This design was run with a modified .lib file in place of the original IHP SG13G2 PDK's. Gate delays, capacitances and power were changed (see the excerpt below), so these are not the results of the original IHP SG13G2. The PDK's .lef, .gds and wire RC files are unchanged.

<file path="config.mk">
export PLATFORM = ihp-sg13g2
export DESIGN_NAME = exe_mem_stage
export DESIGN_NICKNAME = d
export VERILOG_FILES = /design/src/rtl/arm_pkg.sv /design/src/rtl/exe_mem_stage_status_reg.sv /design/src/rtl/exe_mem_stage.sv
export SDC_FILE = /design/constraint.sdc
export NUM_CORES = 1
export LEC_CHECK = 0
export BUFFER_PORTS_ARGS = -buffer_cell sg13g2_buf_2
export CORE_ASPECT_RATIO = 0.6
export CORE_UTILIZATION = 39
export CTS_CLUSTER_DIAMETER = 60
export DETAILED_ROUTE_END_ITERATION = 8
export GPL_ROUTABILITY_DRIVEN = 0
export LIB_FILES = /design/modified/sg13g2_stdcell_typ_1p20V_25C.lib
export PLACE_DENSITY = 0.68
export SLEW_MARGIN = 0
export SYNTH_ARGS = -nofsm -noshare
export SYNTH_HDL_FRONTEND = slang
export SYNTH_SLANG_ARGS = --single-unit
</file>
<file path="constraint.sdc">
create_clock -name clk -period 0.95 [get_ports clk]
set_input_delay 0.0475 -clock clk [delete_from_list [all_inputs] [get_ports clk]]
set_output_delay 0.0475 -clock clk [all_outputs]
set_load 0.01 [all_outputs]
</file>
<file path="src/rtl/arm_pkg.sv">
// ---------------------------------------------------------------------------
// arm_pkg
//
// Types and constants shared by the pipeline stages of the ARM-subset core.
// It is imported by exe_mem_stage and status_reg. The id_exe and mem_wb
// stages use it too.
//
//   N_IDX/Z_IDX/C_IDX/V_IDX : bit positions of the flags inside an nzcv_t
//   nzcv_t                  : 4-bit {N,Z,C,V} status word
//   reg_addr_t              : architectural register index
//   mem_ctrl_t              : memory/writeback control bundle
// ---------------------------------------------------------------------------
package arm_pkg;

    localparam int unsigned N_IDX = 3;
    localparam int unsigned Z_IDX = 2;
    localparam int unsigned C_IDX = 1;
    localparam int unsigned V_IDX = 0;

    localparam int unsigned REG_ADDR_W_DEF = 4;

    typedef logic [3:0]                nzcv_t;
    typedef logic [REG_ADDR_W_DEF-1:0] reg_addr_t;

    typedef struct packed {
        logic wb_en;
        logic mem_r_en;
        logic mem_w_en;
    } mem_ctrl_t;

endpackage

</file>
<file path="src/rtl/exe_mem_stage_status_reg.sv">
// ---------------------------------------------------------------------------
// status_reg
//
// This is the architectural NZCV register. It loads d on a rising edge when en
// is high and clears on a synchronous reset. The ID-stage model reuses it.
//
// Optional feature (macro EXE_STATUS_BYPASS_EN): this adds the fwd output.
// fwd shows the value the register is about to take, so a conditional
// instruction can follow a flag-setting one with no stall.
//
// Ports:
//   clk  in   clock
//   rst  in   synchronous active-high reset
//   en   in   write enable
//   d    in   new {N,Z,C,V}
//   q    out  registered {N,Z,C,V}
//   fwd  out  (EXE_STATUS_BYPASS_EN only) en ? d : q
// ---------------------------------------------------------------------------
module status_reg
    import arm_pkg::*;
(
    input  logic       clk,
    input  logic       rst,
    input  logic       en,
    input  logic [3:0] d,
`ifdef EXE_STATUS_BYPASS_EN
    output logic [3:0] fwd,
`endif
    output logic [3:0] q
);

    nzcv_t status_q;
    nzcv_t status_d;

    always_comb begin
        status_d = status_q;
        if (en) begin
            status_d = d;
        end
    end

    always_ff @(posedge clk) begin
        if (rst) begin
            status_q <= '0;
        end else begin
            status_q <= status_d;
        end
    end

    assign q = status_q;

`ifdef EXE_STATUS_BYPASS_EN
    assign fwd = en ? d : status_q;
`endif

endmodule

</file>
<file path="src/rtl/exe_mem_stage.sv">
// ---------------------------------------------------------------------------
// exe_mem_stage
//
// This is the EXE/MEM pipeline register of the 5-stage ARM-subset pipeline.
// It captures the ALU result, the store data, the destination register and the
// memory/writeback control. It owns the NZCV status register and counts the
// instructions that retire into MEM.
//
// Edge priority: rst > freeze > flush > load.
//
// Optional feature (macro EXE_STATUS_BYPASS_EN): this adds the status_fwd
// output, which bypasses the status value being written into the register.
//
// Ports:
//   clk, rst             clock, synchronous active-high reset
//   freeze               hold every piece of state
//   flush                squash the instruction entering this cycle
//   in_valid             EXE instruction valid
//   in_wb_en/in_mem_r_en/in_mem_w_en   control from EXE
//   in_s                 S bit (update NZCV)
//   in_alu_res           ALU result
//   in_alu_status        ALU {N,Z,C,V}
//   in_st_val            store data
//   in_dest              destination register
//   out_valid, out_wb_en, out_mem_r_en, out_mem_w_en   registered control
//   out_alu_res, out_st_val, out_dest                  registered data
//   status               NZCV (status[1] = C is the ALU carry-in)
//   status_fwd           (EXE_STATUS_BYPASS_EN only) bypassed NZCV
//   retired_cnt          wrapping retired-instruction counter
// ---------------------------------------------------------------------------
module exe_mem_stage
    import arm_pkg::*;
#(
    parameter int unsigned DATA_W     = 32,
    parameter int unsigned REG_ADDR_W = 4,
    parameter int unsigned CNT_W      = 16
) (
    input  logic                  clk,
    input  logic                  rst,
    input  logic                  freeze,
    input  logic                  flush,
    input  logic                  in_valid,
    input  logic                  in_wb_en,
    input  logic                  in_mem_r_en,
    input  logic                  in_mem_w_en,
    input  logic                  in_s,
    input  logic [DATA_W-1:0]     in_alu_res,
    input  logic [3:0]            in_alu_status,
    input  logic [DATA_W-1:0]     in_st_val,
    input  logic [REG_ADDR_W-1:0] in_dest,
    output logic                  out_valid,
    output logic                  out_wb_en,
    output logic                  out_mem_r_en,
    output logic                  out_mem_w_en,
    output logic [DATA_W-1:0]     out_alu_res,
    output logic [DATA_W-1:0]     out_st_val,
    output logic [REG_ADDR_W-1:0] out_dest,
    output logic [3:0]            status,
`ifdef EXE_STATUS_BYPASS_EN
    output logic [3:0]            status_fwd,
`endif
    output logic [CNT_W-1:0]      retired_cnt
);

    logic                  load;
    logic                  status_we;

    logic                  valid_q,  valid_d;
    mem_ctrl_t             ctrl_q,   ctrl_d;
    logic [DATA_W-1:0]     res_q,    res_d;
    logic [DATA_W-1:0]     st_q,     st_d;
    logic [REG_ADDR_W-1:0] dest_q,   dest_d;
    logic [CNT_W-1:0]      cnt_q,    cnt_d;

    // An instruction reaches MEM only on an edge that is neither frozen nor flushed.
    assign load      = ~freeze & ~flush;
    assign status_we = load & in_valid & in_s;

    always_comb begin
        valid_d = valid_q;
        ctrl_d  = ctrl_q;
        res_d   = res_q;
        st_d    = st_q;
        dest_d  = dest_q;
        cnt_d   = cnt_q;
        if (!freeze) begin
            // Data fields load on both the flush and the load paths. Their value is
            // don't-care once out_valid is low, and loading them avoids a mux.
            res_d  = in_alu_res;
            st_d   = in_st_val;
            dest_d = in_dest;
            if (flush) begin
                valid_d = 1'b0;
                ctrl_d  = '0;
            end else begin
                valid_d         = in_valid;
                ctrl_d.wb_en    = in_wb_en    & in_valid;
                ctrl_d.mem_r_en = in_mem_r_en & in_valid;
                ctrl_d.mem_w_en = in_mem_w_en & in_valid;
                if (in_valid) begin
                    cnt_d = cnt_q + 1'b1;
                end
            end
        end
    end

    always_ff @(posedge clk) begin
        if (rst) begin
            valid_q <= 1'b0;
            ctrl_q  <= '0;
            res_q   <= '0;
            st_q    <= '0;
            dest_q  <= '0;
            cnt_q   <= '0;
        end else begin
            valid_q <= valid_d;
            ctrl_q  <= ctrl_d;
            res_q   <= res_d;
            st_q    <= st_d;
            dest_q  <= dest_d;
            cnt_q   <= cnt_d;
        end
    end

    status_reg u_status_reg (
        .clk (clk),
        .rst (rst),
        .en  (status_we),
        .d   (in_alu_status),
`ifdef EXE_STATUS_BYPASS_EN
        .fwd (status_fwd),
`endif
        .q   (status)
    );

    assign out_valid    = valid_q;
    assign out_wb_en    = ctrl_q.wb_en;
    assign out_mem_r_en = ctrl_q.mem_r_en;
    assign out_mem_w_en = ctrl_q.mem_w_en;
    assign out_alu_res  = res_q;
    assign out_st_val   = st_q;
    assign out_dest     = dest_q;
    assign retired_cnt  = cnt_q;

    // A load and a store cannot be requested together.
    a_no_rw_conflict: assert property (@(posedge clk) disable iff (rst)
        !(in_mem_r_en && in_mem_w_en));

endmodule
</file>
<file path="ihp-sg13g2_excerpts/config.mk">
# From ihp-sg13g2/config.mk (excerpt)
# The design's config.mk overrides what is set with ?=.
export DONT_USE_CELLS += \
sg13g2_lgcp_1 \
sg13g2_sighold \
sg13g2_slgcp_1 \
sg13g2_dfrbp_2
export MIN_ROUTING_LAYER    ?= Metal2
export MAX_ROUTING_LAYER    ?= Metal5
</file>
<file path="ihp-sg13g2_excerpts/tech.lef">
# From ihp-sg13g2/lef/sg13g2_tech.lef (excerpt)
LAYER Metal1
  TYPE ROUTING ;
  DIRECTION HORIZONTAL ;
  PITCH 0.42 ;
  WIDTH 0.16 ;
END Metal1
LAYER Metal2
  TYPE ROUTING ;
  DIRECTION VERTICAL ;
  PITCH 0.48 ;
  WIDTH 0.20 ;
END Metal2
LAYER Metal3
  TYPE ROUTING ;
  DIRECTION HORIZONTAL ;
  PITCH 0.42 ;
  WIDTH 0.20 ;
END Metal3
LAYER Metal4
  TYPE ROUTING ;
  DIRECTION VERTICAL ;
  PITCH 0.48 ;
  WIDTH 0.20 ;
END Metal4
LAYER Metal5
  TYPE ROUTING ;
  DIRECTION HORIZONTAL ;
  PITCH 0.42 ;
  WIDTH 0.20 ;
END Metal5
# From ihp-sg13g2/lef/sg13g2_stdcell.lef (excerpt)
SITE CoreSite
  CLASS CORE ;
  SIZE 0.48 BY 3.78 ;
END CoreSite
</file>
<file path="ihp-sg13g2_excerpts/setRC.tcl">
# From ihp-sg13g2/setRC.tcl (excerpt)
# kohm/um and pF/um, for estimates until the routed wires are extracted.
set_layer_rc -layer Metal2 -resistance 2.53519E-03 -capacitance 1.69121E-04
set_layer_rc -layer Metal3 -resistance 1.54329E-03 -capacitance 1.82832E-04
set_layer_rc -layer Metal4 -resistance 6.31424E-04 -capacitance 1.66454E-04
set_layer_rc -layer Metal5 -resistance 6.84051E-04 -capacitance 8.57431E-05
set_wire_rc -signal -resistance 2.07259E-03 -capacitance 1.73072E-04
set_wire_rc -clock -resistance 2.48603E-03 -capacitance 1.44812E-04
</file>
<file path="ihp-sg13g2_excerpts/modified/cells.lib">
/* modified .lib (not the original values) */
/* An excerpt, not the whole library; the values are the modified ones that the flow read. Cells:
   for some kinds of gate, the type with the most instances after synthesis of run 1. Some cells of
   the worst setup path after synthesis of run 1 are included. Delay tables are given for some arcs
   of that path, cut to the rows and columns near its slews and loads. Of an arc's conditions, only
   those that set its delay on the path are kept. The other tables are samples, cut to their first
   index points. Other cells, attributes and tables are omitted. */
/* /design/modified/sg13g2_stdcell_typ_1p20V_25C.lib (modified) */
library (sg13g2_stdcell_typ_1p20V_25C) {
  delay_model : table_lookup;
  capacitive_load_unit (1,pf);
  leakage_power_unit : "1pW";
  time_unit : "1ns";
  voltage_unit : "1V";
  input_threshold_pct_fall : 50;
  input_threshold_pct_rise : 50;
  nom_voltage : 1.2;
  output_threshold_pct_fall : 50;
  output_threshold_pct_rise : 50;
  slew_lower_threshold_pct_fall : 20;
  slew_lower_threshold_pct_rise : 20;
  slew_upper_threshold_pct_fall : 80;
  slew_upper_threshold_pct_rise : 80;
  power_lut_template (POWER_7x7ds1) {
    variable_1 : input_transition_time;
    variable_2 : total_output_net_capacitance;
  }
  lu_table_template (TIMING_DELAY_7x7ds1) {
    variable_1 : input_net_transition;
    variable_2 : total_output_net_capacitance;
  }
  power_lut_template (passive_POWER_7x1ds1) {
    variable_1 : input_transition_time;
  }
  cell (sg13g2_a21oi_1) {
    area : 9.072;
    cell_leakage_power : 107.608;
    pin (Y) {
      direction : "output";
      function : "!((A1*A2)+B1)";
      max_capacitance : 0.3;
      timing () {
        related_pin : "A1";
        timing_sense : negative_unate;
        timing_type : combinational;
        cell_rise (TIMING_DELAY_7x7ds1) {
          index_1 ("0.0186, 0.0966");
          index_2 ("0.001, 0.0234, 0.039");
          values ( \
            "0.0487866, 0.185851, 0.279485", \
            "0.0755537, 0.219608, 0.313684" \
          );
        }
      }
      internal_power () {
        related_pin : "B1";
        rise_power (POWER_7x7ds1) {
          index_1 ("0.0186, 0.0966");
          index_2 ("0.001, 0.0234");
          values ( \
            "0.00224888, 0.00269757", \
            "0.00218927, 0.00244801" \
          );
        }
      }
    }
    pin (A1) {
      direction : "input";
      capacitance : 0.00434004;
      rise_capacitance : 0.00429972;
      fall_capacitance : 0.00438036;
    }
    pin (A2) {
      direction : "input";
      capacitance : 0.00439127;
      rise_capacitance : 0.00445798;
      fall_capacitance : 0.00432455;
    }
    pin (B1) {
      direction : "input";
      capacitance : 0.00414474;
      rise_capacitance : 0.00424627;
      fall_capacitance : 0.00404322;
    }
  }
  cell (sg13g2_and4_1) {
    area : 14.5152;
    cell_leakage_power : 182.291;
    pin (X) {
      direction : "output";
      function : "(A*B*C*D)";
      max_capacitance : 0.3;
      timing () {
        related_pin : "C";
        timing_sense : positive_unate;
        timing_type : combinational;
        cell_rise (TIMING_DELAY_7x7ds1) {
          index_1 ("0.0186, 0.0966");
          index_2 ("0.001, 0.0234");
          values ( \
            "0.100401, 0.16198", \
            "0.121349, 0.183142" \
          );
        }
      }
    }
    pin (A) {
      direction : "input";
      capacitance : 0.00260675;
      rise_capacitance : 0.00259204;
      fall_capacitance : 0.00262145;
    }
    pin (B) {
      direction : "input";
      capacitance : 0.00274537;
      rise_capacitance : 0.00278329;
      fall_capacitance : 0.00270744;
    }
    pin (C) {
      direction : "input";
      capacitance : 0.00274031;
      rise_capacitance : 0.00278847;
      fall_capacitance : 0.00269215;
    }
    pin (D) {
      direction : "input";
      capacitance : 0.00274907;
      rise_capacitance : 0.00280761;
      fall_capacitance : 0.00269051;
    }
  }
  cell (sg13g2_buf_1) {
    area : 7.2576;
    cell_leakage_power : 183.126;
    pin (X) {
      direction : "output";
      function : "A";
      max_capacitance : 0.3;
    }
    pin (A) {
      direction : "input";
      capacitance : 0.00233129;
      rise_capacitance : 0.00236151;
      fall_capacitance : 0.00230107;
    }
  }
  cell (sg13g2_buf_4) {
    area : 14.5152;
    pin (X) {
      direction : "output";
      function : "A";
      max_capacitance : 1.2;
      timing () {
        related_pin : "A";
        timing_sense : positive_unate;
        timing_type : combinational;
        cell_fall (TIMING_DELAY_7x7ds1) {
          index_1 ("0.174, 0.3294");
          index_2 ("0.001, 0.0936");
          values ( \
            "0.0933937, 0.143866", \
            "0.119733, 0.173838" \
          );
        }
      }
    }
    pin (A) {
      direction : "input";
      capacitance : 0.00381321;
      rise_capacitance : 0.00397498;
      fall_capacitance : 0.00365146;
    }
  }
  cell (sg13g2_dfrbpq_1) {
    area : 48.9888;
    cell_leakage_power : 505.411;
    pin (Q) {
      direction : "output";
      function : "IQ";
      max_capacitance : 0.3;
      timing () {
        related_pin : "CLK";
        timing_sense : non_unate;
        timing_type : rising_edge;
        cell_rise (TIMING_DELAY_7x7ds1) {
          index_1 ("0.0186, 0.0966");
          index_2 ("0.0234, 0.039");
          values ( \
            "0.128502, 0.153626", \
            "0.150627, 0.175818" \
          );
        }
      }
    }
    pin (CLK) {
      direction : "input";
      capacitance : 0.00360058;
      rise_capacitance : 0.00386016;
      fall_capacitance : 0.00329775;
      internal_power () {
        rise_power (passive_POWER_7x1ds1) {
          index_1 ("0.0186, 0.0966");
          values ( \
            "0.0167911, 0.016204" \
          );
        }
      }
    }
    pin (D) {
      direction : "input";
      capacitance : 0.00184551;
      rise_capacitance : 0.00183239;
      fall_capacitance : 0.00185864;
    }
    pin (RESET_B) {
      direction : "input";
      capacitance : 0.00661266;
      rise_capacitance : 0.00662557;
      fall_capacitance : 0.00660189;
    }
    ff (IQ,IQN) {
      clear : "RESET_B'";
      clocked_on : "CLK";
      next_state : "D";
    }
  }
  cell (sg13g2_inv_1) {
    area : 5.4432;
    cell_leakage_power : 99.5451;
    pin (Y) {
      direction : "output";
      function : "!(A)";
      max_capacitance : 0.3;
      timing () {
        related_pin : "A";
        timing_sense : negative_unate;
        timing_type : combinational;
        cell_rise (TIMING_DELAY_7x7ds1) {
          index_1 ("0.0186, 0.0966");
          index_2 ("0.001, 0.0234");
          values ( \
            "0.0170687, 0.0704644", \
            "0.0330617, 0.105725" \
          );
        }
      }
    }
    pin (A) {
      direction : "input";
      capacitance : 0.00355564;
      rise_capacitance : 0.00361981;
      fall_capacitance : 0.00349148;
    }
  }
  cell (sg13g2_mux2_1) {
    area : 18.144;
    cell_leakage_power : 246.339;
    pin (X) {
      direction : "output";
      function : "(!S*A0)+(S*A1)";
      max_capacitance : 0.3;
      timing () {
        related_pin : "S";
        timing_sense : negative_unate;
        timing_type : combinational;
        when : "(A0 * !A1)";
        cell_fall (TIMING_DELAY_7x7ds1) {
          index_1 ("0.0186, 0.0966, 0.174");
          index_2 ("0.001, 0.0234, 0.039");
          values ( \
            "0.099797, 0.147372, 0.173384", \
            "0.123834, 0.171358, 0.197457", \
            "0.139152, 0.18659, 0.212797" \
          );
        }
      }
    }
    pin (A0) {
      direction : "input";
      capacitance : 0.00358691;
      rise_capacitance : 0.00364168;
      fall_capacitance : 0.00353212;
    }
    pin (A1) {
      direction : "input";
      capacitance : 0.00372115;
      rise_capacitance : 0.0037757;
      fall_capacitance : 0.00366659;
    }
    pin (S) {
      direction : "input";
      capacitance : 0.0065149;
      rise_capacitance : 0.0065746;
      fall_capacitance : 0.0064552;
    }
  }
  cell (sg13g2_nand2_1) {
    area : 7.2576;
    cell_leakage_power : 85.3079;
    pin (Y) {
      direction : "output";
      function : "!(A*B)";
      max_capacitance : 0.3;
      internal_power () {
        related_pin : "B";
        rise_power (POWER_7x7ds1) {
          index_1 ("0.0186, 0.0966");
          index_2 ("0.001, 0.0234, 0.039");
          values ( \
            "0.00222505, 0.00239335, 0.00236519", \
            "0.00205104, 0.00223807, 0.002244" \
          );
        }
      }
    }
    pin (A) {
      direction : "input";
      capacitance : 0.00360741;
      rise_capacitance : 0.00365955;
      fall_capacitance : 0.00355528;
    }
    pin (B) {
      direction : "input";
      capacitance : 0.00372265;
      rise_capacitance : 0.00387004;
      fall_capacitance : 0.00357525;
    }
  }
  cell (sg13g2_nand4_1) {
    area : 10.8864;
    pin (Y) {
      direction : "output";
      function : "!(A*B*C*D)";
      max_capacitance : 0.3;
      timing () {
        related_pin : "A";
        timing_sense : negative_unate;
        timing_type : combinational;
        cell_fall (TIMING_DELAY_7x7ds1) {
          index_1 ("0.0186, 0.0966");
          index_2 ("0.001, 0.0234, 0.039");
          values ( \
            "0.0571422, 0.23621, 0.358715", \
            "0.0832838, 0.269501, 0.392465" \
          );
        }
      }
    }
    pin (A) {
      direction : "input";
      capacitance : 0.00358879;
      rise_capacitance : 0.00362809;
      fall_capacitance : 0.00354947;
    }
    pin (B) {
      direction : "input";
      capacitance : 0.00376292;
      rise_capacitance : 0.00388373;
      fall_capacitance : 0.00364211;
    }
    pin (C) {
      direction : "input";
      capacitance : 0.00378634;
      rise_capacitance : 0.00392303;
      fall_capacitance : 0.00364965;
    }
    pin (D) {
      direction : "input";
      capacitance : 0.00374917;
      rise_capacitance : 0.00390159;
      fall_capacitance : 0.00359677;
    }
  }
  cell (sg13g2_nor2_1) {
    area : 7.2576;
    cell_leakage_power : 92.8743;
    pin (Y) {
      direction : "output";
      function : "!(A+B)";
      max_capacitance : 0.3;
    }
    pin (A) {
      direction : "input";
      capacitance : 0.00346638;
      rise_capacitance : 0.00343389;
      fall_capacitance : 0.00349887;
    }
    pin (B) {
      direction : "input";
      capacitance : 0.00332773;
      rise_capacitance : 0.00341176;
      fall_capacitance : 0.00324369;
    }
  }
  cell (sg13g2_nor3_2) {
    area : 16.3296;
    pin (Y) {
      direction : "output";
      function : "!(A+B+C)";
      max_capacitance : 0.6;
      timing () {
        related_pin : "A";
        timing_sense : negative_unate;
        timing_type : combinational;
        cell_rise (TIMING_DELAY_7x7ds1) {
          index_1 ("0.0186, 0.0966");
          index_2 ("0.001, 0.0468");
          values ( \
            "0.0656312, 0.258042", \
            "0.089197, 0.283759" \
          );
        }
      }
    }
    pin (A) {
      direction : "input";
      capacitance : 0.00656605;
      rise_capacitance : 0.00649106;
      fall_capacitance : 0.00664104;
    }
    pin (B) {
      direction : "input";
      capacitance : 0.00655705;
      rise_capacitance : 0.00655517;
      fall_capacitance : 0.00655892;
    }
    pin (C) {
      direction : "input";
      capacitance : 0.00635191;
      rise_capacitance : 0.00654719;
      fall_capacitance : 0.00615662;
    }
  }
  cell (sg13g2_o21ai_1) {
    area : 9.072;
    cell_leakage_power : 203.89;
    pin (Y) {
      direction : "output";
      function : "!((A1+A2)*B1)";
      max_capacitance : 0.3;
      timing () {
        related_pin : "A1";
        timing_sense : negative_unate;
        timing_type : combinational;
        cell_rise (TIMING_DELAY_7x7ds1) {
          index_1 ("0.0186, 0.0966, 0.174");
          index_2 ("0.001, 0.0234, 0.039");
          values ( \
            "0.046789, 0.156539, 0.231689", \
            "0.0667438, 0.179222, 0.25457", \
            "0.0797188, 0.198635, 0.274259" \
          );
        }
      }
    }
    pin (A1) {
      direction : "input";
      capacitance : 0.00370871;
      rise_capacitance : 0.0038106;
      fall_capacitance : 0.00360681;
    }
    pin (A2) {
      direction : "input";
      capacitance : 0.00367466;
      rise_capacitance : 0.00388029;
      fall_capacitance : 0.00346903;
    }
    pin (B1) {
      direction : "input";
      capacitance : 0.00353059;
      rise_capacitance : 0.00362958;
      fall_capacitance : 0.0034316;
    }
  }
  cell (sg13g2_or3_2) {
    area : 14.5152;
    cell_leakage_power : 207.87;
    pin (X) {
      direction : "output";
      function : "(A+B+C)";
      max_capacitance : 0.6;
      timing () {
        related_pin : "A";
        timing_sense : positive_unate;
        timing_type : combinational;
        cell_rise (TIMING_DELAY_7x7ds1) {
          index_1 ("0.0186, 0.0966, 0.174");
          index_2 ("0.001, 0.0468, 0.078");
          values ( \
            "0.0677665, 0.134795, 0.174768", \
            "0.107603, 0.175274, 0.215132", \
            "0.136144, 0.205661, 0.245403" \
          );
        }
      }
    }
    pin (A) {
      direction : "input";
      capacitance : 0.00328383;
      rise_capacitance : 0.00329435;
      fall_capacitance : 0.00327329;
    }
    pin (B) {
      direction : "input";
      capacitance : 0.00320236;
      rise_capacitance : 0.00324654;
      fall_capacitance : 0.00315817;
    }
    pin (C) {
      direction : "input";
      capacitance : 0.00304382;
      rise_capacitance : 0.00316865;
      fall_capacitance : 0.00291899;
    }
  }
  cell (sg13g2_tiehi) {
    area : 7.2576;
    cell_leakage_power : 82.4539;
    pin (L_HI) {
      direction : "output";
      function : "1";
    }
  }
  cell (sg13g2_xnor2_1) {
    area : 14.5152;
    cell_leakage_power : 204.505;
    pin (Y) {
      direction : "output";
      function : "!(A^B)";
      max_capacitance : 0.3;
      timing () {
        related_pin : "A";
        timing_sense : non_unate;
        timing_type : combinational;
        cell_rise (TIMING_DELAY_7x7ds1) {
          index_1 ("0.0186, 0.0966, 0.174");
          index_2 ("0.001, 0.0234, 0.039");
          values ( \
            "0.0511323, 0.17523, 0.259766", \
            "0.0770215, 0.205468, 0.290346", \
            "0.0931044, 0.231585, 0.317196" \
          );
        }
      }
    }
    pin (A) {
      direction : "input";
      capacitance : 0.0053407;
      rise_capacitance : 0.00537223;
      fall_capacitance : 0.00530917;
    }
    pin (B) {
      direction : "input";
      capacitance : 0.00483389;
      rise_capacitance : 0.00485413;
      fall_capacitance : 0.00481366;
    }
  }
}
</file>
(results with the modified .lib)
Use of the excerpt's cells after synthesis of run 1
Cells by type
  dfrbpq_1: number 92, area of all instances 4507.0 um^2
  a21oi_1: number 75, area of all instances 680.4 um^2
  nand2_1: number 74, area of all instances 537.1 um^2
  buf_1: number 27, area of all instances 196.0 um^2
  nor2_1: number 13, area of all instances 94.3 um^2
  mux2_1: number 6, area of all instances 108.9 um^2
  xnor2_1: number 6, area of all instances 87.1 um^2
  o21ai_1: number 6, area of all instances 54.4 um^2
  or3_2: number 5, area of all instances 72.6 um^2
  inv_1: number 5, area of all instances 27.2 um^2
  nand4_1: number 3, area of all instances 32.7 um^2
  nor3_2: number 2, area of all instances 32.7 um^2
  and4_1: number 2, area of all instances 29.0 um^2
  buf_4: number 1, area of all instances 14.5 um^2
  tiehi: number 1, area of all instances 7.3 um^2
  types not in the excerpt (12): number 94, area of all instances 881.7 um^2
  all cells: number 412, area of all instances 7362.7 um^2

Cell delays on the worst setup path before layout of run 1
Ideal clock, no wire load.
Launch
  kind: register to register
  launch clock arrival: 0.0000 ns
Arc by arc
  dfrbpq_1: arc CLK->Q, transitions rise->rise, input transition 0.0000 ns, load 0.0254 pF, cell delay 0.1265 ns
  and4_1: arc C->X, transitions rise->rise, input transition 0.0646 ns, load 0.0112 pF, cell delay 0.1407 ns
  nand4_1: arc A->Y, transitions rise->fall, input transition 0.0520 ns, load 0.0190 pF, cell delay 0.2144 ns
  buf_4: arc A->X, transitions fall->fall, input transition 0.2388 ns, load 0.0422 pF, cell delay 0.1275 ns
  nor3_2: arc A->Y, transitions fall->rise, input transition 0.0404 ns, load 0.0066 pF, cell delay 0.0957 ns
  mux2_1: arc S->X, transitions rise->fall, input transition 0.0890 ns, load 0.0019 pF, cell delay 0.1233 ns
At the end point
  data arrival time: 0.8281 ns
  data required time: 0.8810 ns
  slack: 0.0529 ns

(results with the modified .lib)
==> results list, run 1 <==
- The die is roughly 140 um tall.
- In this run the remaining antenna-violating nets after routing total 0.
- R2R setup slack: between 0.06 and 0.07 ns
- Maximum number of pins on one net before global-route repair: 17
* Worst slew margin relative to its limit: 90.60%
- Derived from the worst setup path, the maximum achievable clock frequency is 1134 MHz.
- The die covers about 0.030 mm^2.
* Metal4 track utilization from global routing: 0%
- Total global-route track usage: approximately 8.2%
- Violations in the final reports: max-fanout violations
- For this run, the slowest stage of the critical path takes approximately 0.15 ns.
- In this run the deepest clock path goes through 2 buffers.
- In this run the power spent charging and discharging nets is about 0.0017 W.
- For this design, the sink count on the clock tree is a little over 90.
- Worst setup skew after layout: approximately 0.0037 ns
- Clock buffer count from CTS: 17
- In this run the cell area of the synthesized design comes to ~0.0074 mm^2.
* Count of nets after finishing: 855
- Setup violations remaining at the end of the flow were counted as 0.
* Initial DRC Count: approximately 200
- For this configuration, the core starts out at a cell density of between 40% and 50%.
- By instance count, the cell type seen most on the critical path is sg13g2_buf_2.
* Final Hold Violating Endpoints: 0
* Global routing's busiest layer: Metal2
- First-pass DRT Iterations: 4
- Cell variety after synth: 27
- Diode count: 0
* Compound-gate portion of the synthesized area: between 10% and 20%
- Result of the run: complete, but fails checks
- Wirelength per Cell: roughly 23 um
- Port buffering added around 170 buffers.
* Reg-to-reg critical path startpoint: retired_cnt[0]$_SDFFE_PP0P_
- After detailed routing, the number of remaining DRC violations is 0.
- The initialized floorplan defines 27 standard-cell rows.
- The initial antenna violation count was 0.
* Critical Path Start: retired_cnt[0]$_SDFFE_PP0P_
- The final critical path takes up 92.86% of the cycle.
- Metal3 capacity usage during global routing: roughly 14%
- CP Class: reg2reg
* Worst-path cell chain: and4_1, nand4_1, buf_2, buf_2, or3_2, a21oi_1
* Crit path DAT: 1.02 ns
* Ratio of routed vias to standard cells: between 4 and 5
* Width of the die: about 210 um
* Synth Instances: 412
- Wires add up to ~18000 um.
- Number of primary I/O pins: approximately 170
- Cells on worst reg2reg path: 6
- Syn avg cell area: 17.87 um^2
* Worst-Skew Late Latency: around 0.21 ns
- Of all nets on the critical path, the largest fanout is 8.
- The internal portion of the total power is 0.01294 W.
- The worst hold path was traced through 3 stages.
- Area of all placed cells without fillers: approximately 0.012 mm^2
- Class of the worst hold path: in2reg
- Metal4 routed WL: about 150 um
- Max-cap violations in this run came to 0.
- CTS built an H-tree with a depth of 4.
- Of the cells placed in the final design, the portion with a size suffix greater than 1 is a little over a quarter.
- Number of global-route vias before repair: between 4000 and 5000
- Tightest Pin Transition: 0.2356 ns
- STA classifies the critical path startpoint as a register.
- Clock tree root driver cell: sg13g2_buf_8
- Measured against the total synthesized area, the mux share comes to around 1.5%.
- Main combinational cell family by area after synthesis: simple AND/OR/NAND/NOR gates
- For this run, the number of Yosys warnings is 1.
* # Taps: 0
- Overall power consumption after layout is estimated at approximately 0.015 W.
- CTS clock-pin slew for the worst setup and hold paths: roughly 0.020 ns
* Seq/Total Area, Yosys: roughly 61%
- In the synthesized netlist the dominant register cell turns out to be sg13g2_dfrbpq_1.
- Data on the critical path is required at its endpoint by roughly 1.1 ns.
- The placed instances occupy a cell area of about 0.0097 mm^2.
- From synthesis to final layout, the design area changed by 56.63%.
* Dpl hpwl: approximately 14000 um
- In this run switching power makes up 11.89% of total power.
- The synthesized netlist devotes between 20 and 25% of its cell area to simple gates.
- Metal2 track demand over resource: 19.86%
- Maximum VDD drop: ~24 mV
* Number of pins exceeding their max-slew limit in the final report: 0
- The slowest stage of the critical path belongs to the cell sg13g2_or3_2.
- Cell types with the largest area share after synthesis: sg13g2_dfrbpq_1, sg13g2_a21oi_1, sg13g2_nand2b_1, sg13g2_nand2_1, sg13g2_buf_1
- Logic gate share of total power: 6.8%
- Metal2 routed wirelength after detailed routing: about 9700 um
- In this run the number of cells on the critical path is 6.
* Final critical delay including setup and external delays: slightly below 0.9 ns
- Of the total synthesized cell area, the portion taken by XOR and XNOR cells is between 1 and 1.5%.
* Share of Yosys cell area claimed by the top area cell type: between 60 and 70%
* Clock power frac: approximately 37%
- Global-route wire length before repair: 27960 um
- Routed wl Metal3: between 8000 and 9000 um
* CTS tree: done
- Power density over cell area: roughly 1300 mW/mm^2
- Detailed routing inserted a total of ~3800 vias.
* Critical path capture point type: register
- WP buf/inv: 2
- Dominant cell type by area after synthesis: sg13g2_dfrbpq_1
- The max-fanout violation count was 1.
- The floorplan step defined a core boundary enclosing 0.01808 mm^2.
- Hold Startpoint: in_st_val[29]
- Sequential share of power: between 50% and 60%
- Worst hold margin: 0.009865 ns
- Once layout is complete, the utilization of the core stands at approximately 64%.
- After routing, the total negative slack on setup checks comes to 0 ns.
* Overall overflow remaining after global route: 0
* Synth Register Bits: 92
- Grouping stages by cell kind, the critical path spends the most delay in simple AND/OR/NAND/NOR gates.
* Leakage dissipation: 697.2 nW
layer usage:
| metal | up-vias | share of wire, % |
|---|---|---|
| Metal1 | 2064 | - |
| Metal2 | 1685 | 53 |
| Metal3 | 35 | 46 |
| Metal4 | 0 | 0.81 |
| Metal5 | - | 0 |
cell families after synthesis:
family,after synthesis
other,1
buffers and inverters,33
XOR/XNOR,7
multiplexers,6
AND/OR/NAND/NOR,188
flip-flops,92
AO/OA/AOI/OAI,85
power by group through the flow:
stage / clock [W] / combinational [W] / sequential [W]
2_1_floorplan: 0 / 0.000321 / 0.00840
3_3_place_gp: 0 / 0.000750 / 0.00837
3_5_place_dp: 0 / 0.000761 / 0.00838
4_1_cts: 0.00543 / 0.000989 / 0.00833
5_1_grt: 0.00560 / 0.00107 / 0.00834
6_report: 0.00536 / 0.000999 / 0.00833
flip-flops by register name, indices dropped and copies added (netlist names):
signal / cells
out_mem_w_en: 1
retired_cnt: 16
out_alu_res: 32
out_dest: 4
out_wb_en: 1
out_st_val: 32
out_mem_r_en: 1
u_status_reg.q: 4
out_valid: 1
placed cells by master (no fill, tap or decap), types with 2 or more instances in the layout:
cell	n
sg13g2_nand2_1	74
sg13g2_o21ai_1	6
sg13g2_or3_2	5
sg13g2_buf_16	16
sg13g2_dfrbpq_1	92
sg13g2_and4_1	2
sg13g2_tiehi	92
sg13g2_inv_1	5
sg13g2_nand3_1	3
sg13g2_nor2_1	13
sg13g2_buf_2	180
sg13g2_nor3_2	2
sg13g2_buf_1	39
sg13g2_nand2b_1	69
sg13g2_dlygate4sd3_1	61
sg13g2_xnor2_1	6
sg13g2_nor2b_2	2
sg13g2_a22oi_1	3
sg13g2_nand4_1	3
sg13g2_mux2_1	6
sg13g2_nor3_1	3
sg13g2_nor4_1	2
sg13g2_a21oi_1	75
sg13g2_nor2b_1	7
sg13g2_buf_4	4
metrics by stage:
stage               setup WS [ns]  instances
finish                    0.06787        776
global route            -0.002738        776
CTS                       0.02565        775
detailed placement        0.02627        693
global placement          0.03199        693
floorplan                 0.05291        503
cell type report:
type                            instances  area [um^2]
Clock buffer                           21        807.4
Fill cell                             906         6545
Inverter                                5        27.22
Multi-Input combinational cell        286         2611
Sequential cell                        92         4507
Tie cell                               92        667.7
Timing Repair Buffer                  280         2912
synthesized netlist by cell type (all sizes together), types with 2 or more instances:
| cell type | count |
|---|---|
| nand2b | 69 |
| or3 | 6 |
| nor2 | 13 |
| nor2b | 9 |
| o21ai | 6 |
| a22oi | 3 |
| mux2 | 6 |
| nor4 | 2 |
| xnor2 | 6 |
| buf | 28 |
| inv | 5 |
| a21oi | 75 |
| nor3 | 5 |
| nand2 | 74 |
| nand4 | 3 |
| dfrbpq | 92 |
| and4 | 2 |
| nand3 | 3 |
worst paths after layout:
check	to
min	out_st_val[29]$_SDFFE_PP0N_
max	retired_cnt[8]$_SDFFE_PP0P_
min reg2reg	out_alu_res[5]$_SDFFE_PP0N_
max reg2reg	retired_cnt[8]$_SDFFE_PP0P_
worst min-delay path: cells and delay by family:
family | cells | cell delay (ns)
AO/OA/AOI/OAI | 1 | 0.06
buffers and inverters | 1 | 0.05
AND/OR/NAND/NOR | 1 | 0.04
repair_timing:
item,4_1_cts,5_1_grt
resized for setup,0,1
setup endpoints to repair,0,4
hold buffers,61,0
endpoints found under the hold margin,62,0
setup buffers,0,1
No activity file was read; power rests on OpenSTA's default activity.
==> run 2, diff against run 1 <==
--- a/config.mk
+++ b/config.mk
@@ -7,12 +7,12 @@
 export LEC_CHECK = 0
 export BUFFER_PORTS_ARGS = -buffer_cell sg13g2_buf_2
 export CORE_ASPECT_RATIO = 0.6
-export CORE_UTILIZATION = 39
+export CORE_UTILIZATION = 50
 export CTS_CLUSTER_DIAMETER = 60
 export DETAILED_ROUTE_END_ITERATION = 8
 export GPL_ROUTABILITY_DRIVEN = 0
 export LIB_FILES = /design/modified/sg13g2_stdcell_typ_1p20V_25C.lib
-export PLACE_DENSITY = 0.68
+export PLACE_DENSITY = 0.84
 export SLEW_MARGIN = 0
 export SYNTH_ARGS = -nofsm -noshare
 export SYNTH_HDL_FRONTEND = slang
==> constraint.sdc (replaced) <==
create_clock -name clk -period 0.95 [get_ports clk]
set_input_delay 0.285 -clock clk [delete_from_list [all_inputs] [get_ports clk]]
set_output_delay 0.285 -clock clk [all_outputs]
set_load 0.01 [all_outputs]
(results with the modified .lib)
==> run 2 against run 1 <==
Against the previous run: the run still ends with max-fanout violations unresolved; combinational power fell by 17%; non-clock buffer count fell by 52; sequential power barely moved; setup slack got worse by 0.033 ns; routed wire length fell by 1.3%; global-route usage rose by 1.7 points; utilization rose by 12 points; clock power barely moved; power fell by 1.1%; via count fell by 2.9%; worst hold slack improved by 0.20 ns; sequential share of layout area rose by 2.9 points; largest cell class unchanged.
==> results list, run 2 (synthesis gave the netlist of run 1 again) <==
- Result of the run: complete, but fails checks (unchanged)
* Violations in the final reports: max-fanout violations (unchanged)
- Power density over cell area: 1354 mW/mm^2 (was 1274 mW/mm^2)
* Maximum VDD drop: 58.50 mV (was 23.72 mV)
- Port Buffers: 172 (unchanged)
- Total negative slack: 0 ns (unchanged)
- WL final: 17970 um (was 18210 um)
- The number of placed instances with taps included was 703 (was 693).
* Starting density of the core: 52.03% (was 40.73%)
- The maximum net fanout on the critical path was 8 (unchanged).
* Leakage dissipation: 398.0 nW (was 697.2 nW)
* Highest-count cells in the layout ignoring fill and taps: sg13g2_buf_2, sg13g2_dfrbpq_1, sg13g2_tiehi, sg13g2_a21oi_1, sg13g2_nand2_1 (unchanged)
* # Taps: 0 (unchanged)
* Final Hold Violating Endpoints: 0 (unchanged)
- Worst-path cell chain: and4_1, nand4_1, buf_4, buf_4, or3_2, a21oi_1 (was and4_1, nand4_1, buf_2, buf_2, or3_2, a21oi_1).
* Clock tree root driver cell: sg13g2_buf_8 (unchanged)
- Count of nets after finishing: 803 (was 855)
- Core utilization of the finished layout: 75.81% (was 63.80%)
* Area Growth Syn to Fin: 45.71% (was 56.63%)
- DRC: 0 (unchanged)
- Kind of launch point of the worst setup path: register (unchanged)
- Critical Path Start: retired_cnt[3]$_SDFFE_PP0P_ (was retired_cnt[0]$_SDFFE_PP0P_)
* Final setup viols: 0 (unchanged)
- The worst clock skew came to 0.006737 ns (was 0.003660 ns).
- CTS tree: done (unchanged)
- The number of placement rows was 24 (was 27).
- Reg-to-reg critical path startpoint: retired_cnt[3]$_SDFFE_PP0P_ (was retired_cnt[0]$_SDFFE_PP0P_)
- Multi-input gate area: 0.002618 mm^2 (was 0.002611 mm^2)
- The worst path arrival time was 1.05 ns (was 1.02 ns).
- Register area: 0.004507 mm^2 (unchanged)
- Fraction of layout instances using a drive strength above 1: 31.08% (was 27.06%)
- Worst path top cell family by delay: simple AND/OR/NAND/NOR gates (unchanged)
- The number of max-cap violations was 0 (unchanged).
- Setup repair after global routing left no endpoint under its margin.
- Overall overflow remaining after global route: 0 (unchanged)
- The vias per cell was 5.075 (was 4.876).
* First-pass DRT Iterations: 4 (unchanged)
- Maximum number of pins on one net before global-route repair: 17 (unchanged)
- Worst slack at placement: -0.09507 ns (was 0.02627 ns)
- The count of buffer and inverter cells on the critical path came to 2 (unchanged).
- The post-CTS setup repair buffer count is 0 (unchanged).
- The worst-case clock buffer depth is 2 (unchanged).
- Max-fanout violation count: 1 (unchanged)
- Number of cells in the finished layout apart from fillers: 724 (was 776)
* Count of nets left with antenna violations after detail routing: 0 (unchanged)
* Worst-Skew Late Latency: 0.22 ns (was 0.21 ns)
- CP max-delay cell: sg13g2_and4_1 (was sg13g2_or3_2)
- Most frequent standard cell in the layout excluding fill and tap cells: sg13g2_buf_2 (unchanged)
- Wirelength per Cell: 24.82 um (was 23.46 um)
* Number of primary I/O pins: 173 (unchanged)
- Total global-route track usage: 9.850% (was 8.175%)
- Number of pins exceeding their max-slew limit in the final report: 0 (unchanged)
- The first-pass GRT wire length is 27070 um (was 27960 um).
- The chip width is 191.7 um (was 212.4 um).
- Dpl hpwl: 14720 um (was 13880 um)
- Diode count: 0 (unchanged)
* Worst slew margin relative to its limit: 91.56% (was 90.60%)
* Max Fclk: 1093 MHz (was 1134 MHz)
- The clock sink total was 92 (unchanged).
- Number of inserted filler cells in the final layout: 620 (was 906)
- The count of H-tree levels built during CTS was 4 (unchanged).
- Die area: 0.02472 mm^2 (was 0.03004 mm^2)
- Fin crit share: 96.30% (was 92.86%)
* CTS Hold Buffers Added: 0 (was 61)
- Hold Startpoint: out_alu_res[11]$_SDFFE_PP0N_ (was in_st_val[29])
* Critical path capture point type: register (unchanged)
* Number of antenna violations at the first check in global routing: 0 (unchanged)
* Data required, critical path: 1.09 ns (about the same)
- CTS clock-pin slew for the worst setup and hold paths: 0.02 ns (about the same)
* Number of global-route vias before repair: 4014 (was 4099)
* Standard cell core area: 0.01415 mm^2 (was 0.01808 mm^2)
* Class of the worst hold path: reg2reg (was in2reg)
* Clock buffer count from CTS: 17 (unchanged)
- The routed via count came to 3674 (was 3784).
- DIE HEIGHT: 129.0 um (was 141.4 um)
- The final critical-path setup slack came to 0.03515 ns (was 0.06787 ns).
* CP Class: reg2reg (unchanged)
* Most used cell along the critical path: sg13g2_buf_4 (was sg13g2_buf_2)
* Final critical delay including setup and external delays: 0.9149 ns (was 0.8821 ns)
- Tightest Pin Transition: 0.2116 ns (was 0.2356 ns)
- Delay of the slowest cell on the worst path: 0.17 ns (was 0.15 ns)
- Worst hold margin: 0.2126 ns (was 0.009865 ns)
- The violation count after the first detailed-routing iteration was 228 (was 197).
* Post-cts repair resize count: 0 (unchanged)
==> run 2: changes by cell type in the layout (fill, tap and decap cells not counted), sizes merged <==
cell / change
dlygate4sd3: -61
buf: +9
==> run 2: through the flow <==
step           power [W]  instance area (um^2)
4_1_cts          0.01457                 10730
3_5_place_dp    0.009194                  9921
2_1_floorplan   0.008720                  8031
3_3_place_gp    0.009164                  9921
6_report         0.01453                 10730
5_1_grt          0.01479                 10730
==> run 2: worst paths after layout <==
check	end	slack [ns]	cells past startpoint
worst max-delay path	retired_cnt[12]$_SDFFE_PP0P_	0.04	6
worst min-delay path	out_alu_res[11]$_SDFFE_PP0N_	0.21	2
worst max register to register	retired_cnt[12]$_SDFFE_PP0P_	0.04	6
worst min register to register	out_alu_res[11]$_SDFFE_PP0N_	0.21	2
==> run 2: cell type report <==
cell class	count	area share, %
clock buffers	21	7.526
inverters	5	0.2537
multi-input cells	286	24.40
flip-flops and latches	92	42.01
tie cells	92	6.224
repair buffers	228	19.58
==> run 2: layer usage <==
metal | vias to the layer above | routed length [um] | global-route usage (%)
Metal3 | 50 | 8191 | 16.32
Metal5 | - | 0 | 0
Metal1 | 1964 | - | -
Metal2 | 1660 | 9582 | 24.00
Metal4 | 0 | 196 | 0
==> run 2: where the power goes <==
part / switching, W / internal [W]
clock network: 0.00131 / 0.00406
registers: 0.0000613 / 0.00827
logic: 0.000376 / 0.000449
total: 0.00175 / 0.0128
==> run 2: worst min-delay path, cell delays in order (launching register included) <==
cell and delay [ns]:
sg13g2_dfrbpq_1 0.10, sg13g2_nand2_1 0.04, sg13g2_a21oi_1 0.05
==> run 3, diff against run 2 <==
--- a/config.mk
+++ b/config.mk
@@ -7,12 +7,13 @@
 export LEC_CHECK = 0
 export BUFFER_PORTS_ARGS = -buffer_cell sg13g2_buf_2
 export CORE_ASPECT_RATIO = 0.6
-export CORE_UTILIZATION = 50
+export CORE_UTILIZATION = 51
+export CTS_BUF_LIST = sg13g2_buf_4
 export CTS_CLUSTER_DIAMETER = 60
 export DETAILED_ROUTE_END_ITERATION = 8
 export GPL_ROUTABILITY_DRIVEN = 0
 export LIB_FILES = /design/modified/sg13g2_stdcell_typ_1p20V_25C.lib
-export PLACE_DENSITY = 0.84
+export PLACE_DENSITY = 0.86
 export SLEW_MARGIN = 0
 export SYNTH_ARGS = -nofsm -noshare
 export SYNTH_HDL_FRONTEND = slang
(results with the modified .lib)
==> run 3 against run 2 <==
Against the previous run: the run still ends with max-fanout violations unresolved; setup slack better by 0.051 ns; clock power is 59% lower; highest routed layer unchanged; cell count is 0.14% higher; power is 22% lower; clock skew is 0.0029 ns lower; largest power group unchanged; routed wire length is 7.9% lower; first-iteration DRC count is 32% lower.
==> results list, run 3 (synthesis gave the netlist of run 1 again) <==
- Worst-path cell chain: and4_1, nand4_1, buf_4, buf_8, or3_2, a21oi_1 (was and4_1, nand4_1, buf_4, buf_4, or3_2, a21oi_1).
* Result of the run: complete, but fails checks (unchanged)
- The number of global-route vias before repair was 3718 (was 4014).
- The number of diodes added for antenna fixing was 0 (unchanged).
- The vias per cell is 4.968 (was 5.075).
- The total global routing overflow came to 0 (unchanged).
- The half-perimeter wire length after placement is 13660 um (was 14720 um).
* Final critical delay including setup and external delays: 0.8640 ns (was 0.9149 ns)
- Max Fclk: 1157 MHz (was 1093 MHz)
- Die area: 0.02435 mm^2 (was 0.02472 mm^2)
* # Taps: 0 (unchanged)
- The routed wirelength normalized by instance count is 22.83 um (was 24.82 um).
- The number of instances resized during post-cts repair came to 0 (unchanged).
- The number of routed nets with antenna violations was 0 (unchanged).
* Core utilization of the finished layout: 72.76% (was 75.81%)
* Worst hold margin: 0.2157 ns (was 0.2126 ns)
- Data required, critical path: 1.09 ns (about the same)
- The source-to-sink clock delay at the later pin of the worst-skew pair is 0.21 ns (was 0.22 ns).
* DIE HEIGHT: 128.1 um (was 129.0 um)
- Crit path DAT: 1.00 ns (was 1.05 ns)
- The endpoint of the worst setup timing path was retired_cnt[8]$_SDFFE_PP0P_ (was retired_cnt[12]$_SDFFE_PP0P_).
* Count of nets after finishing: 804 (was 803)
- Final Hold Violating Endpoints: 0 (unchanged)
- Maximum number of pins on one net before global-route repair: 17 (unchanged)
- Final setup viols: 0 (unchanged)
* Initial DRC Count: 154 (was 228)
- Total global-route track usage: 9.008% (was 9.850%)
* Fraction of layout instances using a drive strength above 1: 29.93% (was 31.08%)
- The routed via count was 3602 (was 3674).
- The launching element type of the critical path is a register (unchanged).
- CTS clock-pin slew for the worst setup and hold paths: 0.04 ns (was 0.02 ns)
- The worst-case clock buffer depth was 2 (unchanged).
- The type of the most critical hold path is reg2reg (unchanged).
- The kind of end point of the critical path is a register (unchanged).
- CTS sink count: 92 (unchanged)
* Crit-path max FO: 8 (unchanged)
- CTS Hold Buffers Added: 0 (unchanged)
* Width of the die: 190.1 um (was 191.7 um)
* DRC: 0 (unchanged)
- The slew of the pin with the lowest slew margin was 0.1592 ns (was 0.2116 ns).
- Highest-count cells in the layout ignoring fill and taps: sg13g2_buf_2, sg13g2_dfrbpq_1, sg13g2_tiehi, sg13g2_a21oi_1, sg13g2_nand2_1 (unchanged)
- The peak ir drop on the vdd network is 8.634 mV (was 58.50 mV).
- The count of H-tree levels built during CTS came to 4 (unchanged).
- CP max-delay cell: sg13g2_and4_1 (unchanged)
- R2R setup slack: 0.09 ns (was 0.04 ns)
- Max-cap violations: 0 (unchanged)
* Clock tree root driver cell: sg13g2_buf_4 (was sg13g2_buf_8)
- Port Buffers: 172 (unchanged)
- Critical Path Start: retired_cnt[2]$_SDFFE_PP0P_ (was retired_cnt[3]$_SDFFE_PP0P_)
- The cell depth of the worst flop-to-flop path is 6 (unchanged).
* Delay of the slowest cell on the worst path: 0.15 ns (was 0.17 ns)
- The relative max-transition margin came to 93.65% (was 91.56%).
- Number of antenna violations at the first check in global routing: 0 (unchanged)
- CTS tree: done (unchanged)
- The startpoint-to-endpoint class of the critical path was reg2reg (unchanged).
* Number of pins exceeding their max-slew limit in the final report: 0 (unchanged)
* Violations in the final reports: max-fanout violations (unchanged)
- The CTS buffer count was 17 (unchanged).
- The initial core utilization came to 52.51% (was 52.03%).
- The number of placement rows is 24 (unchanged).
- Setup repair after global routing missed its margin: no (unchanged)
- The leakage power of the design was 411.2 nW (was 398.0 nW).
- Reg-to-reg critical path startpoint: retired_cnt[2]$_SDFFE_PP0P_ (was retired_cnt[3]$_SDFFE_PP0P_)
- Standard cell core area: 0.01402 mm^2 (was 0.01415 mm^2)
- The worst clock skew is 0.003859 ns (was 0.006737 ns).
- Total setup buffers inserted after CTS: 0 (unchanged)
* Area Growth Syn to Fin: 38.57% (was 45.71%)
- The power density over the cells was 1106 mW/mm^2 (was 1354 mW/mm^2).
- The max-fanout violation count is 1 (unchanged).
- Number of primary I/O pins: 173 (unchanged)
- The most common cell after layout, fill and taps aside was sg13g2_buf_2 (unchanged).
* First-pass DRT Iterations: 4 (unchanged)
- The first-pass GRT wire length came to 24670 um (was 27070 um).
* Endpoint of the worst register-to-register path: retired_cnt[8]$_SDFFE_PP0P_ (was retired_cnt[12]$_SDFFE_PP0P_)
* Fin crit share: 90.95% (was 96.30%)
- WL final: 16550 um (was 17970 um)
- Total Power: 0.01128 W (was 0.01453 W)
[run 3: changes by cell type in the layout (fill, tap and decap cells not counted), sizes merged]
cell,previous run,this run
buf,249,250
[run 3: worst min-delay path by stage]
stage                                 startpoint                            to  cells past startpoint
finish              out_alu_res[10]$_SDFFE_PP0N_  out_alu_res[10]$_SDFFE_PP0N_                      2
global route                      in_alu_res[10]  out_alu_res[10]$_SDFFE_PP0N_                      3
CTS                 out_alu_res[10]$_SDFFE_PP0N_  out_alu_res[10]$_SDFFE_PP0N_                      2
detailed placement  out_alu_res[10]$_SDFFE_PP0N_  out_alu_res[10]$_SDFFE_PP0N_                      2
global placement    out_alu_res[15]$_SDFFE_PP0N_  out_alu_res[15]$_SDFFE_PP0N_                      2
floorplan           out_alu_res[15]$_SDFFE_PP0N_  out_alu_res[15]$_SDFFE_PP0N_                      2
[run 3: final cells by class]
| cell class | count | area (um^2) |
|---|---|---|
| repair buffers | 229 | 2077 |
| tie cells | 92 | 667.7 |
| multi-input cells | 286 | 2618 |
| clock buffers | 21 | 304.8 |
| fillers | 642 | 3819 |
| flip-flops and latches | 92 | 4507 |
| inverters | 5 | 27.22 |
[run 3: stage by stage]
step | setup TNS (ns) | cells | cell area (um^2) | setup slack [ns]
after global routing | 0 | 725 | 10200 | 0.04216
final | 0 | 725 | 10200 | 0.08599
after CTS | 0 | 725 | 10200 | 0.08711
after detailed placement | -0.3875 | 704 | 9898 | -0.05269
after floorplan | -0.1509 | 503 | 8031 | -0.05831
after global placement | -0.1987 | 704 | 9898 | -0.04150
[run 3: worst max-delay path: cells and delay by family (launching register included)]
kind | cells | cell delay [ns]
AOI/OAI and AO/OA | 1 | 0.09
DFF | 1 | 0.13
buffers and inverters | 2 | 0.15
and+or+nand+nor | 3 | 0.42
[run 3: where the power goes]
part / internal (W) / switching (W)
clock network: 0.00124 / 0.000950
logic: 0.000438 / 0.000366
registers: 0.00824 / 0.0000594
[run 3: layer usage]
metal | vias up | wire [um] | track usage, %
Metal1 | 1963 | - | -
Metal2 | 1591 | 8532 | 21.79
Metal3 | 48 | 7813 | 15.08
Metal4 | 0 | 205 | 0
Metal5 | - | 0 | 0
